==> src/rtl/conv_row_sched.sv <==
// conv_row_sched: row scheduler feeding three rotating line buffers and a
// 3x3 convolution engine. Streams pixels row by row into buffer 0,1,2,0,...
// and starts one convolution pass per row once three rows are resident.
// Optional build macro CONV_SCHED_WDOG_EN adds a CONV-state watchdog that
// raises a sticky conv_err and abandons the frame after TIMEOUT cycles.
module conv_row_sched #(
    parameter int unsigned ROW_W    = 100,
    parameter int unsigned NUM_ROWS = 100,
    parameter int unsigned AW       = 7,
    parameter int unsigned TIMEOUT  = 1024
) (
    input  logic          clk,
    input  logic          rst,
    input  logic          start,
    input  logic          pix_valid,
    input  logic [7:0]    pix_data,
    output logic          pix_ready,
    output logic          lb_wr_en,
    output logic [1:0]    lb_wr_sel,
    output logic [AW-1:0] lb_wr_addr,
    output logic [7:0]    lb_wr_data,
    output logic          conv_valid,
    output logic [1:0]    conv_k,
    input  logic          conv_ready,
    output logic          busy,
    output logic          frame_done,
    output logic          conv_err
);

    localparam int unsigned RW = $clog2(NUM_ROWS);

    localparam logic [AW-1:0] COL_LAST  = AW'(ROW_W - 1);
    localparam logic [RW-1:0] ROW_LAST  = RW'(NUM_ROWS - 1);
    localparam logic [RW-1:0] PASS_LAST = RW'(NUM_ROWS - 3);

    typedef enum logic [2:0] {
        IDLE,
        FILL,
        FLUSH,
        CONV,
        DONE
    } state_t;

    state_t          state;
    logic [AW-1:0]   col_cnt;
    logic [RW-1:0]   row_cnt;
    logic [RW-1:0]   pass_cnt;
    logic [1:0]      wr_sel;

`ifdef CONV_SCHED_WDOG_EN
    localparam int unsigned WW = $clog2(TIMEOUT + 1);
    localparam logic [WW-1:0] WD_LAST = WW'(TIMEOUT - 1);
    logic [WW-1:0]   wdog_cnt;
`else
    assign conv_err = 1'b0;
`endif

    // Reject parameter sets the counters and address bus cannot represent
    generate
        if (NUM_ROWS < 3 || ROW_W < 1 || (2 ** AW) < ROW_W || TIMEOUT < 1) begin : g_cfg_check
            $error("conv_row_sched: illegal parameter combination");
        end
    endgenerate

    // Handshake and status decode straight from the state register
    assign pix_ready = (state == FILL);
    assign busy      = (state != IDLE);

    // Scheduler FSM with registered line-buffer write port and engine outputs
    always_ff @(posedge clk or negedge rst) begin
        if (!rst) begin
            state      <= IDLE;
            col_cnt    <= '0;
            row_cnt    <= '0;
            pass_cnt   <= '0;
            wr_sel     <= '0;
            lb_wr_en   <= 1'b0;
            lb_wr_sel  <= '0;
            lb_wr_addr <= '0;
            lb_wr_data <= '0;
            conv_valid <= 1'b0;
            conv_k     <= '0;
            frame_done <= 1'b0;
`ifdef CONV_SCHED_WDOG_EN
            wdog_cnt   <= '0;
            conv_err   <= 1'b0;
`endif
        end else begin
            lb_wr_en   <= 1'b0;
            frame_done <= 1'b0;
            case (state)
                IDLE: begin
                    if (start) begin
                        state    <= FILL;
                        col_cnt  <= '0;
                        row_cnt  <= '0;
                        pass_cnt <= '0;
                        wr_sel   <= '0;
                    end
                end
                FILL: begin
                    if (pix_valid) begin
                        lb_wr_en   <= 1'b1;
                        lb_wr_sel  <= wr_sel;
                        lb_wr_addr <= col_cnt;
                        lb_wr_data <= pix_data;
                        if (col_cnt == COL_LAST) begin
                            col_cnt <= '0;
                            // row count saturates: only "three rows resident" matters
                            if (row_cnt != ROW_LAST) begin
                                row_cnt <= row_cnt + 1'b1;
                            end
                            wr_sel <= (wr_sel == 2'd2) ? 2'd0 : wr_sel + 2'd1;
                            if (row_cnt >= RW'(2)) begin
                                state <= FLUSH;
                            end
                        end else begin
                            col_cnt <= col_cnt + 1'b1;
                        end
                    end
                end
                FLUSH: begin
                    // next buffer to overwrite is the one holding the oldest row
                    conv_valid <= 1'b1;
                    conv_k     <= wr_sel;
                    state      <= CONV;
`ifdef CONV_SCHED_WDOG_EN
                    wdog_cnt   <= '0;
`endif
                end
                CONV: begin
                    if (conv_ready) begin
                        conv_valid <= 1'b0;
                        pass_cnt   <= pass_cnt + 1'b1;
                        if (pass_cnt == PASS_LAST) begin
                            state      <= DONE;
                            frame_done <= 1'b1;
                        end else begin
                            state <= FILL;
                        end
                    end
`ifdef CONV_SCHED_WDOG_EN
                    else if (wdog_cnt == WD_LAST) begin
                        conv_err   <= 1'b1;
                        conv_valid <= 1'b0;
                        state      <= IDLE;
                    end else begin
                        wdog_cnt <= wdog_cnt + 1'b1;
                    end
`endif
                end
                DONE: begin
                    state <= IDLE;
                end
                default: begin
                    state <= IDLE;
                end
            endcase
        end
    end

endmodule

==> config.mk <==
export PLATFORM = ihp-sg13g2
export DESIGN_NAME = conv_row_sched
export DESIGN_NICKNAME = d
export VERILOG_FILES = /design/src/rtl/conv_row_sched.sv
export SDC_FILE = /design/constraint.sdc
export NUM_CORES = 1
export LEC_CHECK = 0
export BUFFER_PORTS_ARGS = -buffer_cell sg13g2_buf_2
export CORE_MARGIN = 30
export CORE_UTILIZATION = 42
export DETAILED_ROUTE_END_ITERATION = 10
export HOLD_SLACK_MARGIN = 0.03
export SYNTH_ARGS = -nofsm -noshare
export SYNTH_HDL_FRONTEND = slang
export SYNTH_SLANG_ARGS = --single-unit
==> constraint.sdc <==
create_clock -name clk -period 2.2 [get_ports clk]
set_input_delay 0.44 -clock clk [delete_from_list [all_inputs] [get_ports clk]]
set_output_delay 0.44 -clock clk [all_outputs]
set_load 0.01 [all_outputs]
## Yosys cells after proc, flatten, opt, wreduce, memory -nomap -nowiden

Index checks and enable logic that the tools add are counted.
Widths: inputs -> output; s select.

- Register bits after elaboration: 48
- Bits of input ports: 13
- Output and inout bits: 25
- Logic and storage cells: 71

- $add $sub $neg: 4
- $lt $le $gt $ge: 1
- Equality and inequality tests: 13
- Multiplexer cells: 29
- Reduce and logical (&&, ||, !) cells: 12

Operators with widths:

| kind | number |
|---|---|
| $mux 7 | 7 |
| $pmux 7 s2 | 3 |
| $add 7x1->7 const B | 3 |
| $mux 3 | 6 |
| $eq 7x7->1 const B | 2 |
| $pmux 3 s4 | 1 |
| $reduce_and 5->1 | 2 |
| $mux 2 | 4 |
| $ge 7x2->1 const B | 1 |
| $ne 7x7->1 const B | 1 |
| $eq 3x2->1 const B | 2 |
| $mux 1 | 6 |
| $ne 2x1->1 const B | 3 |
| $ne 2x2->1 const B | 3 |
| $reduce_and 3->1 | 2 |
| $reduce_bool 2->1 | 3 |
| $pmux 2 s2 | 1 |
| $reduce_and 2->1 | 2 |
| $reduce_and 4->1 | 1 |
| $eq 3x1->1 const B | 1 |
| $logic_not 3->1 | 1 |
| $reduce_bool 3->1 | 1 |
| $add 2x1->2 const B | 1 |
| $eq 2x2->1 const B | 1 |
| $pmux 1 s2 | 1 |

## Longest topological paths before layout

Gate-level depths: netlist of run 1.

- Depth in word-level cells: 5
- Depth in mapped cells: 6
- Mapped depth without buffers: 6

## Least setup slack after synthesis of run 1

OpenSTA, ideal clock, no wires.

- Path type: input -> register
- Start: input port start
- End: register row_cnt[1]
- Library setup time: 0.118 ns
- Data arrival time: 1.211 ns
- Data required time: 2.082 ns
- Path slack: 0.871 ns
- Stages on the path: 5
- Path buffers: 0
- Cells stage by stage: mux2_2 -> nand2_1 -> a221oi_1 -> nand2_1 -> mux2_1

- Word-level cells in the longest chain between the ends: 2

RTL lines:

| element | line | text |
|---|---|---|
| start: declaration | 14 | `input logic start,` |
| $ne 2x2->1 (no source line) | -- |  |
| $reduce_and 5->1 (no source line) | -- |  |
| end signal: assignment | 111 | `row_cnt <= row_cnt + 1'b1;` |
| end: declaration | 46 | `logic [RW-1:0] row_cnt;` |

No other way between the ends.
A chain may end at the register's enable or synchronous reset.

## Worst setup path in the final report of run 1

- Start: register state[1]
- End: output port pix_ready

- Word-level cells in the longest chain between the ends: 1

RTL lines:

| element | line | text |
|---|---|---|
| start: declaration | 44 | `state_t state;` |
| start signal: assignment | 72 | `state <= IDLE;` |
| start signal: assignment | 94 | `state <= FILL;` |
| start signal: assignment | 115 | `state <= FLUSH;` |
| $eq 3x1->1 | 66 | `assign pix_ready = (state == FILL);` |
| end: declaration | 17 | `output logic pix_ready,` |

No other way between the ends.

==> results of run 1 <==
## how the worst max path moves through the flow
stage / slack [ns] / endpoint / cells after the start
CTS: 0.68 / pix_ready / 4
floorplan: 0.87 / row_cnt[1]$_DFFE_PN0P_ / 5
detailed placement: 0.77 / row_cnt[1]$_DFFE_PN0P_ / 5
finish: 0.70 / pix_ready / 4
global route: 0.59 / pix_ready / 4
global placement: 0.80 / row_cnt[1]$_DFFE_PN0P_ / 5
## power breakdown
group          total (µW)  internal, µW  switching (µW)
Combinational         472           227             245
Clock                 329           150             179
Sequential           1450          1380            76.2
## cell usage after synthesis, drive strengths merged
library cell,count,share of area [%]
a21o,4,1.2
a21oi,8,1.7
a221oi,1,0.35
a22oi,2,0.52
and2,8,1.7
and4,3,1.1
buf,8,1.7
dfrbpq,48,56
inv,10,1.3
mux2,21,9.2
nand2,23,4.0
nand2b,7,1.5
nand3,10,2.2
nand3b,1,0.30
nand4,5,1.3
nor2,18,3.2
nor2b,5,1.1
nor3,6,1.3
nor4,6,1.6
o21ai,24,5.2
or2,2,0.43
or3,1,0.30
or4,3,1.1
tielo,1,0.17
xor2,3,1.0
## area by class of cell
type	instances	area, µm²	share of cell area [%]
sequential	48	2351	50.62
multi-input combinational	161	1687	36.33
timing repair buffer	48	413.7	8.906
clock buffer	9	130.6	2.813
inverter	10	54.43	1.172
tie	1	7.258	0.1563
## through the flow
stage	setup slack (ns)	hold WS (ns)	total power (µW)	instances
floorplan	0.8714	0.2822	1773	228
global placement	0.8042	0.3027	1944	268
detailed placement	0.7682	0.3029	1950	268
CTS	0.6782	0.3158	2276	277
global route	0.5899	0.3266	2357	277
finish	0.7034	0.3143	2254	277
## per-layer routing
metal / track usage, % / vias up / wire, µm
Metal1: - / 933 / -
Metal2: 9.132 / 776 / 3700
Metal3: 6.579 / 18 / 3450
Metal4: 0 / 0 / 106
Metal5: 0 / - / 0
## flip-flops by register name (all words and copies together) (netlist names), 2 cells and up
| name | flops |
|---|---|
| row_cnt | 7 |
| conv_k | 2 |
| wr_sel | 2 |
| state | 3 |
| lb_wr_addr | 7 |
| pass_cnt | 7 |
| lb_wr_data | 8 |
| col_cnt | 7 |
| lb_wr_sel | 2 |
## cells by family (layout without fill, tap and decap cells)
| group | Yosys count | in the layout | share of synthesized area [%] |
|---|---|---|---|
| AND/OR/NAND/NOR | 98 | 98 | 21.13 |
| flip-flops | 48 | 48 | 56.35 |
| AO/OA/AOI/OAI | 39 | 39 | 9.042 |
| multiplexers | 21 | 21 | 9.218 |
| buffers and inverters | 18 | 67 | 3.044 |
| XOR/XNOR | 3 | 3 | 1.043 |
| other | 1 | 1 | 0.1739 |
==> results.py, run 1 <==
metrics = {
    "timing": {
        "slew_headroom_pct": 84.42,
        "setup_viol": 0,
        "rsz0062_at_grt": "false",
        "tns_ns": 0,
        "fin_crit_ns": 1.497,
        "fanout_violations": 0,
        "worstMarginPinSlew_ns": 0.3907,
        "clock_skew_ns": 0.007687,
        "hold_viol": 0,
        "drv_slew": 0,
        "fmax_ghz": 0.6682,
        "timing.final.crit_share_pct": 68.03,
    },
    "final_layout": {
        "insertedDiodeCount": 0,
        "final_nets": 292,
        "final_common_cell": "dfrbpq_1",
        "fillers": 577,
        "final_util_pct": 47.57,
        "layout_common_cells": "48 x dfrbpq_1, 36 x buf_2, 24 x o21ai_1, 23 x nand2_1, 19 x mux2_1",
        "syn_to_final_growth_pct": 11.30,
        "fin_area_um2": 4645,
        "layout-drive-gt1-share_pct": 18.05,
    },
    "synth": {
        "postSynthAreaPerCell_um2": 18.30,
        "synth_seq_cells": 48,
        "syn-cell-area_um2": 4173,
        "synthesis.nets": 241,
        "synthCells": 228,
        "yosysWarnings": 1,
        "ys_seq_area_share_pct": 56.35,
        "synth_cell_type_count": 30,
    },
    "flow_run": {
        "maxCapViolCount": 0,
    },
    "global_route": {
        "grt-ovfl-total": 0,
        "grt_max_degree": 9,
        "first_global_vias": 1764,
        "track_usage_pct": 3.861,
        "antenna_found_initial": 0,
        "grt_pass1_wl_mm": 11.22,
    },
    "floorplanning": {
        "dieArea_um2": 25500,
        "die_w_um": 159.7,
        "die_h_um": 159.7,
        "n_tap_cell": 0,
        "boundaryPins": 38,
        "start_util_pct": 42.74,
        "core_area_um2": 9765,
        "rows": 26,
    },
    "route": {
        "vias": 1727,
        "vias_per_cell": 6.235,
        "detail_route.wirelength_mm": 7.257,
        "wl_per_cell_um": 26.20,
        "dr.pass1.iters": 4,
        "drc": 0,
        "drt_iter0_markers": 71,
        "ant_nets": 0,
    },
    "setup_path": {
        "critical_path.top_delay_family": "simple AND/OR/NAND/NOR gates",
        "startpoint": "state[1]$_DFFE_PN0P_",
        "arrival_ns": 1.06,
        "rr_worst_depth": 5,
        "crit_buf_inv": 2,
        "crit_type": "flop to output port",
        "r2r_start": "col_cnt[2]$_DFFE_PN0P_",
        "r2r_slack_ns": 0.76,
        "slowest_delay_ns": 0.22,
        "worstPathCellList": "nor2_2, nand2_1, inv_1, buf_2",
        "cpMaxStageDelayCell": "dfrbpq_1",
        "crit_path_end_kind": "output port",
        "r2r_end": "row_cnt[1]$_DFFE_PN0P_",
        "path_max_fanout": 7,
        "critPathLaunchType": "flop",
        "cp.required_ns": 1.76,
    },
    "cts": {
        "clockRootBuffer": "buf_4",
        "clkTransAtPathRegs_ns": 0.05,
        "h-tree-depth": 3,
        "cts.repair.resized": 0,
        "clkLatencyLatePin_ns": 0.23,
        "cts_made_buffers": 9,
        "clock_path_buffers": 2,
        "clock_sinks": 48,
        "cts_tree": "done",
        "post-cts-setup-buffer-count": 0,
        "ctsHoldBuffers": 0,
    },
    "power": {
        "power.density_nw_per_um2": 485.3,
        "ir_drop_mv": 3.121,
        "leakage_uw": 0.3384,
    },
    "worst_hold_path": {
        "min-delay-start": "conv_valid$_DFFE_PN0P_",
        "min_to": "conv_valid$_DFFE_PN0P_",
        "hp-class": "flop to flop",
        "holdPathStages": 1,
    },
    "placed_design": {
        "place_area_um2": 4514,
        "hpwl_mm": 5.595,
        "gp_congestion": 0.5183,
        "portBuffers": 36,
    },
    "outcome": {
        "status": "finished, final reports clean",
    },
}
Power figures use the tool's default switching activity.
==> inputs of run 2 (changes only) <==
--- a/config.mk
+++ b/config.mk
@@ -5,6 +5,7 @@
 export SDC_FILE = /design/constraint.sdc
 export NUM_CORES = 1
 export LEC_CHECK = 0
+export ABC_AREA = 1
 export BUFFER_PORTS_ARGS = -buffer_cell sg13g2_buf_2
 export CORE_MARGIN = 30
 export CORE_UTILIZATION = 42
==> constraint.sdc (replaced) <==
create_clock -name clk -period 1.4 [get_ports clk]
set_input_delay 0.28 -clock clk [delete_from_list [all_inputs] [get_ports clk]]
set_output_delay 0.28 -clock clk [all_outputs]
set_load 0.01 [all_outputs]
==> results.py, run 2 <==
metrics = {
    "power": {
        "ir_drop_mv": 5.756,
        "power_uw": 4346,
        "power.density_nw_per_um2": 914.8,
        "leakage_uw": 0.3346,
    },
    "worst_hold_path": {
        "hp-class": "input pin to flop",
    },
    "synth": {
        "ys_top_cells_by_area": "dfrbpq_1 56%, nand2_1 8.9%, o21ai_1 4.5%",
        "synth_top_area_share_pct": 55.74,
        "yosysTopAreaCell": "dfrbpq_1",
        "yosysMostFrequentCell": "nand2_1",
        "postSynthAreaPerCell_um2": 15.86,
        "synthesis.nets": 279,
        "synth_seq_cells": 48,
        "synthTopCellsByCount": "52 x nand2_1, 48 x dfrbpq_1, 32 x inv_1",
        "ys.flop_type": "dfrbpq_1",
        "syn-cell-area_um2": 4218,
        "ys_seq_area_share_pct": 55.74,
        "yosysWarnings": 1,
        "synth_cell_type_count": 23,
        "synthCells": 266,
    },
    "placed_design": {
        "hpwl_mm": 5.692,
        "dp_slack_ns": 0.1847,
        "gp_congestion": 0.5203,
        "portBuffers": 36,
    },
    "outcome": {
        "status": "finished, final reports clean",
    },
    "floorplanning": {
        "die_h_um": 160.2,
        "dieArea_um2": 25670,
        "boundaryPins": 38,
        "rows": 26,
        "n_tap_cell": 0,
        "core_area_um2": 9812,
        "die_w_um": 160.2,
        "start_util_pct": 42.99,
    },
    "cts": {
        "h-tree-depth": 3,
        "cts_made_buffers": 9,
        "post-cts-setup-buffer-count": 0,
        "clockRootBuffer": "buf_4",
        "ctsHoldBuffers": 0,
        "clock_path_buffers": 2,
        "clkLatencyLatePin_ns": 0.23,
        "clock_sinks": 48,
        "cts.repair.resized": 0,
        "clkTransAtPathRegs_ns": 0.05,
        "cts_tree": "done",
    },
    "setup_path": {
        "cp.required_ns": 1.50,
        "r2r_start": "state[0]$_DFFE_PN0P_",
        "crit_path_end_kind": "flop",
        "r2r_slack_ns": 0.15,
        "path_max_fanout": 7,
        "arrival_ns": 1.35,
        "critPathLaunchType": "flop",
        "crit_end": "col_cnt[5]$_DFFE_PN0P_",
        "r2r_end": "col_cnt[5]$_DFFE_PN0P_",
        "rr_worst_depth": 8,
        "startpoint": "state[0]$_DFFE_PN0P_",
        "crit_type": "flop to flop",
    },
    "timing": {
        "worst_hold_slack_ns": 0.2221,
        "fanout_violations": 0,
        "hold_viol": 0,
        "worst_slack_ns": 0.1504,
        "setup_viol": 0,
        "slew_headroom_pct": 88.95,
        "fin_crit_ns": 1.250,
        "timing.final.crit_share_pct": 89.26,
        "rsz0062_at_grt": "false",
        "fmax_ghz": 0.8003,
        "clock_skew_ns": 0.004991,
        "tns_ns": 0,
        "drv_slew": 0,
        "worstMarginPinSlew_ns": 0.2772,
    },
    "route": {
        "wl_metal2_mm": 3.845,
        "drt_iter0_markers": 107,
        "wl_metal4_um": 65,
        "dr_wl_metal3_mm": 3.258,
        "vias_per_cell": 5.579,
        "dr.pass1.iters": 4,
        "vias": 1802,
        "drc": 0,
        "detail_route.wirelength_mm": 7.169,
        "ant_nets": 0,
        "wl_per_cell_um": 22.20,
    },
    "flow_run": {
        "maxCapViolCount": 0,
    },
    "final_layout": {
        "layout_common_cells": "52 x nand2_1, 48 x dfrbpq_1, 38 x buf_2, 32 x inv_1, 26 x nor2_1",
        "largest_reg_flops": 8,
        "final_common_cell": "nand2_1",
        "insertedDiodeCount": 0,
        "final_util_pct": 48.41,
        "layout-drive-gt1-share_pct": 19.20,
        "final_nets": 338,
        "syn_to_final_growth_pct": 12.60,
        "largest_register": "lb_wr_data",
    },
    "global_route": {
        "antenna_found_initial": 0,
        "grt_pass1_wl_mm": 11.38,
        "grt_max_degree": 9,
        "track_usage_pct": 3.914,
        "grt-ovfl-total": 0,
        "first_global_vias": 1893,
    },
}
run 2: how the worst min path moves through the flow:
stage	from	end	slack, ns	depth (start not counted)
3_3_place_gp	lb_wr_addr[0]$_DFFE_PN0P_	lb_wr_addr[0]$_DFFE_PN0P_	0.28	2
6_report	pix_valid	lb_wr_en$_DFF_PN0_	0.22	2
2_1_floorplan	col_cnt[1]$_DFFE_PN0P_	col_cnt[1]$_DFFE_PN0P_	0.27	2
3_5_place_dp	lb_wr_addr[2]$_DFFE_PN0P_	lb_wr_addr[2]$_DFFE_PN0P_	0.28	2
4_1_cts	pix_valid	lb_wr_en$_DFF_PN0_	0.21	2
5_1_grt	pix_valid	lb_wr_en$_DFF_PN0_	0.20	2
run 2: routing by layer:
layer	vias to the layer above	GRT usage, %	part of all wire (%)
Metal1	1009	-	-
Metal2	775	9.707	54
Metal4	0	0	0.91
Metal5	-	0	0
Metal3	18	6.318	45
run 2: metrics by stage:
step           instance area [µm²]  cells
3_5_place_dp                  4619    314
6_report                      4750    323
3_3_place_gp                  4619    314
5_1_grt                       4750    323
4_1_cts                       4750    323
2_1_floorplan                 4218    266
run 2: report_power, final:
group          total, µW  internal (µW)  switching (µW)
clock                523            236             286
combinational       1160            484             671
sequential          2670           2480             184
total               4350           3200            1140
run 2: cell type report:
class | instances | area, µm²
Sequential cell | 48 | 2351
Fill cell | 591 | 5062
Timing Repair Buffer | 53 | 460.9
Inverter | 33 | 181.4
Clock buffer | 9 | 130.6
Multi-Input combinational cell | 179 | 1618
Tie cell | 1 | 7.258
run 2: cell families after synthesis:
| group | count (synthesis) | share of synthesized area, % |
|---|---|---|
| buf+inv | 38 | 5.720 |
| compound gates | 37 | 8.085 |
| flops | 48 | 55.74 |
| other cells | 1 | 0.1720 |
| simple gates | 130 | 25.38 |
| mux | 9 | 3.871 |
| xor+xnor | 3 | 1.032 |
run 2: critical path: stages (launching register included):
cell and delay (ns):
dfrbpq_1 0.24, inv_1 0.11, nand3_1 0.21, nand2_2 0.09
buf_1 0.16, nand2_1 0.11, inv_1 0.06, nand2_1 0.07
a21oi_1 0.08
==> inputs of run 3 (changes only) <==
--- a/config.mk
+++ b/config.mk
@@ -7,7 +7,7 @@
 export LEC_CHECK = 0
 export ABC_AREA = 1
 export BUFFER_PORTS_ARGS = -buffer_cell sg13g2_buf_2
-export CORE_MARGIN = 30
+export CORE_MARGIN = 20
 export CORE_UTILIZATION = 42
 export DETAILED_ROUTE_END_ITERATION = 10
 export HOLD_SLACK_MARGIN = 0.03
==> results.py, run 3 (synthesized netlist as in run 2, its figures left out) <==
metrics = {
    "outcome": {
        "status": "finished, final reports clean",
    },
    "global_route": {
        "grt_max_degree": 9,
        "track_usage_pct": 5.028,
        "first_global_vias": 1911,
        "grt-ovfl-total": 0,
        "grt_pass1_wl_mm": 11.30,
        "antenna_found_initial": 0,
    },
    "route": {
        "detail_route.wirelength_mm": 6.796,
        "vias": 1862,
        "wl_per_cell_um": 20.85,
        "ant_nets": 0,
        "dr.pass1.iters": 4,
        "wl_metal2_mm": 3.604,
        "drt_iter0_markers": 92,
        "vias_per_cell": 5.712,
        "dr_wl_metal3_mm": 3.099,
        "wl_metal4_um": 92,
        "drc": 0,
    },
    "final_layout": {
        "instances_no_fill": 326,
        "syn_to_final_growth_pct": 12.95,
        "largest_register": "lb_wr_data",
        "insertedDiodeCount": 0,
        "final_common_cell": "nand2_1",
        "layout_common_cells": "52 x nand2_1, 48 x dfrbpq_1, 38 x buf_2, 32 x inv_1, 26 x nor2_1",
        "largest_reg_flops": 8,
        "final_util_pct": 50.50,
        "final_nets": 341,
        "fillers": 565,
        "layout-drive-gt1-share_pct": 18.71,
    },
    "setup_path": {
        "r2r_start": "state[0]$_DFFE_PN0P_",
        "crit_top_cell": "nand2_1",
        "startpoint": "state[0]$_DFFE_PN0P_",
        "critPathLaunchType": "flop",
        "r2r_slack_ns": 0.22,
        "slowest_delay_ns": 0.23,
        "cp.required_ns": 1.50,
        "crit_buf_inv": 3,
        "crit_type": "flop to flop",
        "rr_worst_depth": 9,
        "r2r_end": "col_cnt[4]$_DFFE_PN0P_",
        "path_depth": 9,
        "crit_path_end_kind": "flop",
        "cpMaxStageDelayCell": "dfrbpq_1",
        "arrival_ns": 1.28,
        "critical_path.top_delay_family": "simple AND/OR/NAND/NOR gates",
        "path_max_fanout": 7,
        "worstPathCellList": "inv_1, nand3_1, nand2_2, buf_1, nand2_1, inv_1, nand2_1, nand2_1, a21oi_1",
    },
    "flow_run": {
        "maxCapViolCount": 0,
    },
    "worst_hold_path": {
        "holdPathStages": 2,
        "min-delay-start": "pix_valid",
        "min_to": "lb_wr_en$_DFF_PN0_",
        "hp-class": "input pin to flop",
    },
    "cts": {
        "cts.repair.resized": 0,
        "cts_made_buffers": 9,
        "cts_tree": "done",
        "h-tree-depth": 3,
        "clkTransAtPathRegs_ns": 0.04,
        "clock_path_buffers": 2,
        "clockRootBuffer": "buf_4",
        "clock_sinks": 48,
        "ctsHoldBuffers": 0,
        "clkLatencyLatePin_ns": 0.23,
    },
    "timing": {
        "slew_headroom_pct": 87.77,
        "fmax_ghz": 0.8477,
        "drv_slew": 0,
        "fanout_violations": 0,
        "tns_ns": 0,
        "fin_crit_ns": 1.180,
        "hold_viol": 0,
        "worstMarginPinSlew_ns": 0.3066,
        "timing.final.crit_share_pct": 84.26,
        "setup_viol": 0,
        "clock_skew_ns": 0.004854,
        "rsz0062_at_grt": "false",
    },
    "power": {
        "power.density_nw_per_um2": 909.3,
        "leakage_uw": 0.3086,
        "ir_drop_mv": 5.726,
    },
    "floorplanning": {
        "core_area_um2": 9435,
        "dieArea_um2": 19660,
        "rows": 25,
        "boundaryPins": 38,
        "die_h_um": 140.2,
        "start_util_pct": 44.71,
        "n_tap_cell": 0,
        "die_w_um": 140.2,
    },
    "placed_design": {
        "placedCellCount": 316,
        "portBuffers": 36,
        "gp_congestion": 0.4884,
        "hpwl_mm": 5.413,
    },
}
==> run 3: worst register-to-register path, stage by stage, from the launching register on <==
cell	delay, ns
dfrbpq_1	0.23
inv_1	0.11
nand3_1	0.15
nand2_2	0.07
buf_1	0.17
nand2_1	0.10
inv_1	0.06
nand2_1	0.08
nand2_1	0.06
a21oi_1	0.03
==> run 3: repair_timing <==
| item | CTS | global route |
|---|---|---|
| setup buffers | 0 | 1 |
| endpoints found under the setup margin | 0 | 2 |
| endpoints found under the hold margin | 0 | 0 |
==> run 3: power by group <==
group | internal (µW) | switching, µW
combinational | 485 | 663
sequential | 2480 | 191
clock | 236 | 274
==> run 3: final cells by class <==
class / count / area [µm²] / area share [%]
inverter: 33 / 181.4 / 3.808
clock buffer: 9 / 130.6 / 2.742
tie: 1 / 7.258 / 0.1523
timing repair buffer: 56 / 475.4 / 9.977
sequential: 48 / 2351 / 49.35
multi-input combinational: 179 / 1618 / 33.97
==> run 3: routing by layer <==
| layer | vias to the layer above | GRT usage [%] | share of wire (%) |
|---|---|---|---|
| Metal5 | - | 0 | 0 |
| Metal4 | 0 | 0 | 1.4 |
| Metal3 | 16 | 7.973 | 46 |
| Metal2 | 832 | 12.72 | 53 |
| Metal1 | 1014 | - | - |
==> run 3: how the worst max path moves through the flow <==
stage,slack (ns),to
floorplan,0.37,row_cnt[2]$_DFFE_PN0P_
global placement,0.24,col_cnt[4]$_DFFE_PN0P_
detailed placement,0.13,col_cnt[4]$_DFFE_PN0P_
CTS,0.13,col_cnt[4]$_DFFE_PN0P_
global route,0.1,col_cnt[4]$_DFFE_PN0P_
finish,0.22,col_cnt[4]$_DFFE_PN0P_
==> run 3: through the flow <==
step                      setup WS, ns  power, µW  instance area (µm²)  hold WS, ns
after floorplan                 0.3708       3415                 4218       0.2713
after global placement          0.2375       3850                 4627       0.2784
after detailed placement        0.1337       3860                 4627       0.2800
after CTS                       0.1336       4375                 4757       0.2208
after global routing           0.09922       4588                 4765       0.2127
final                           0.2203       4332                 4765       0.2268
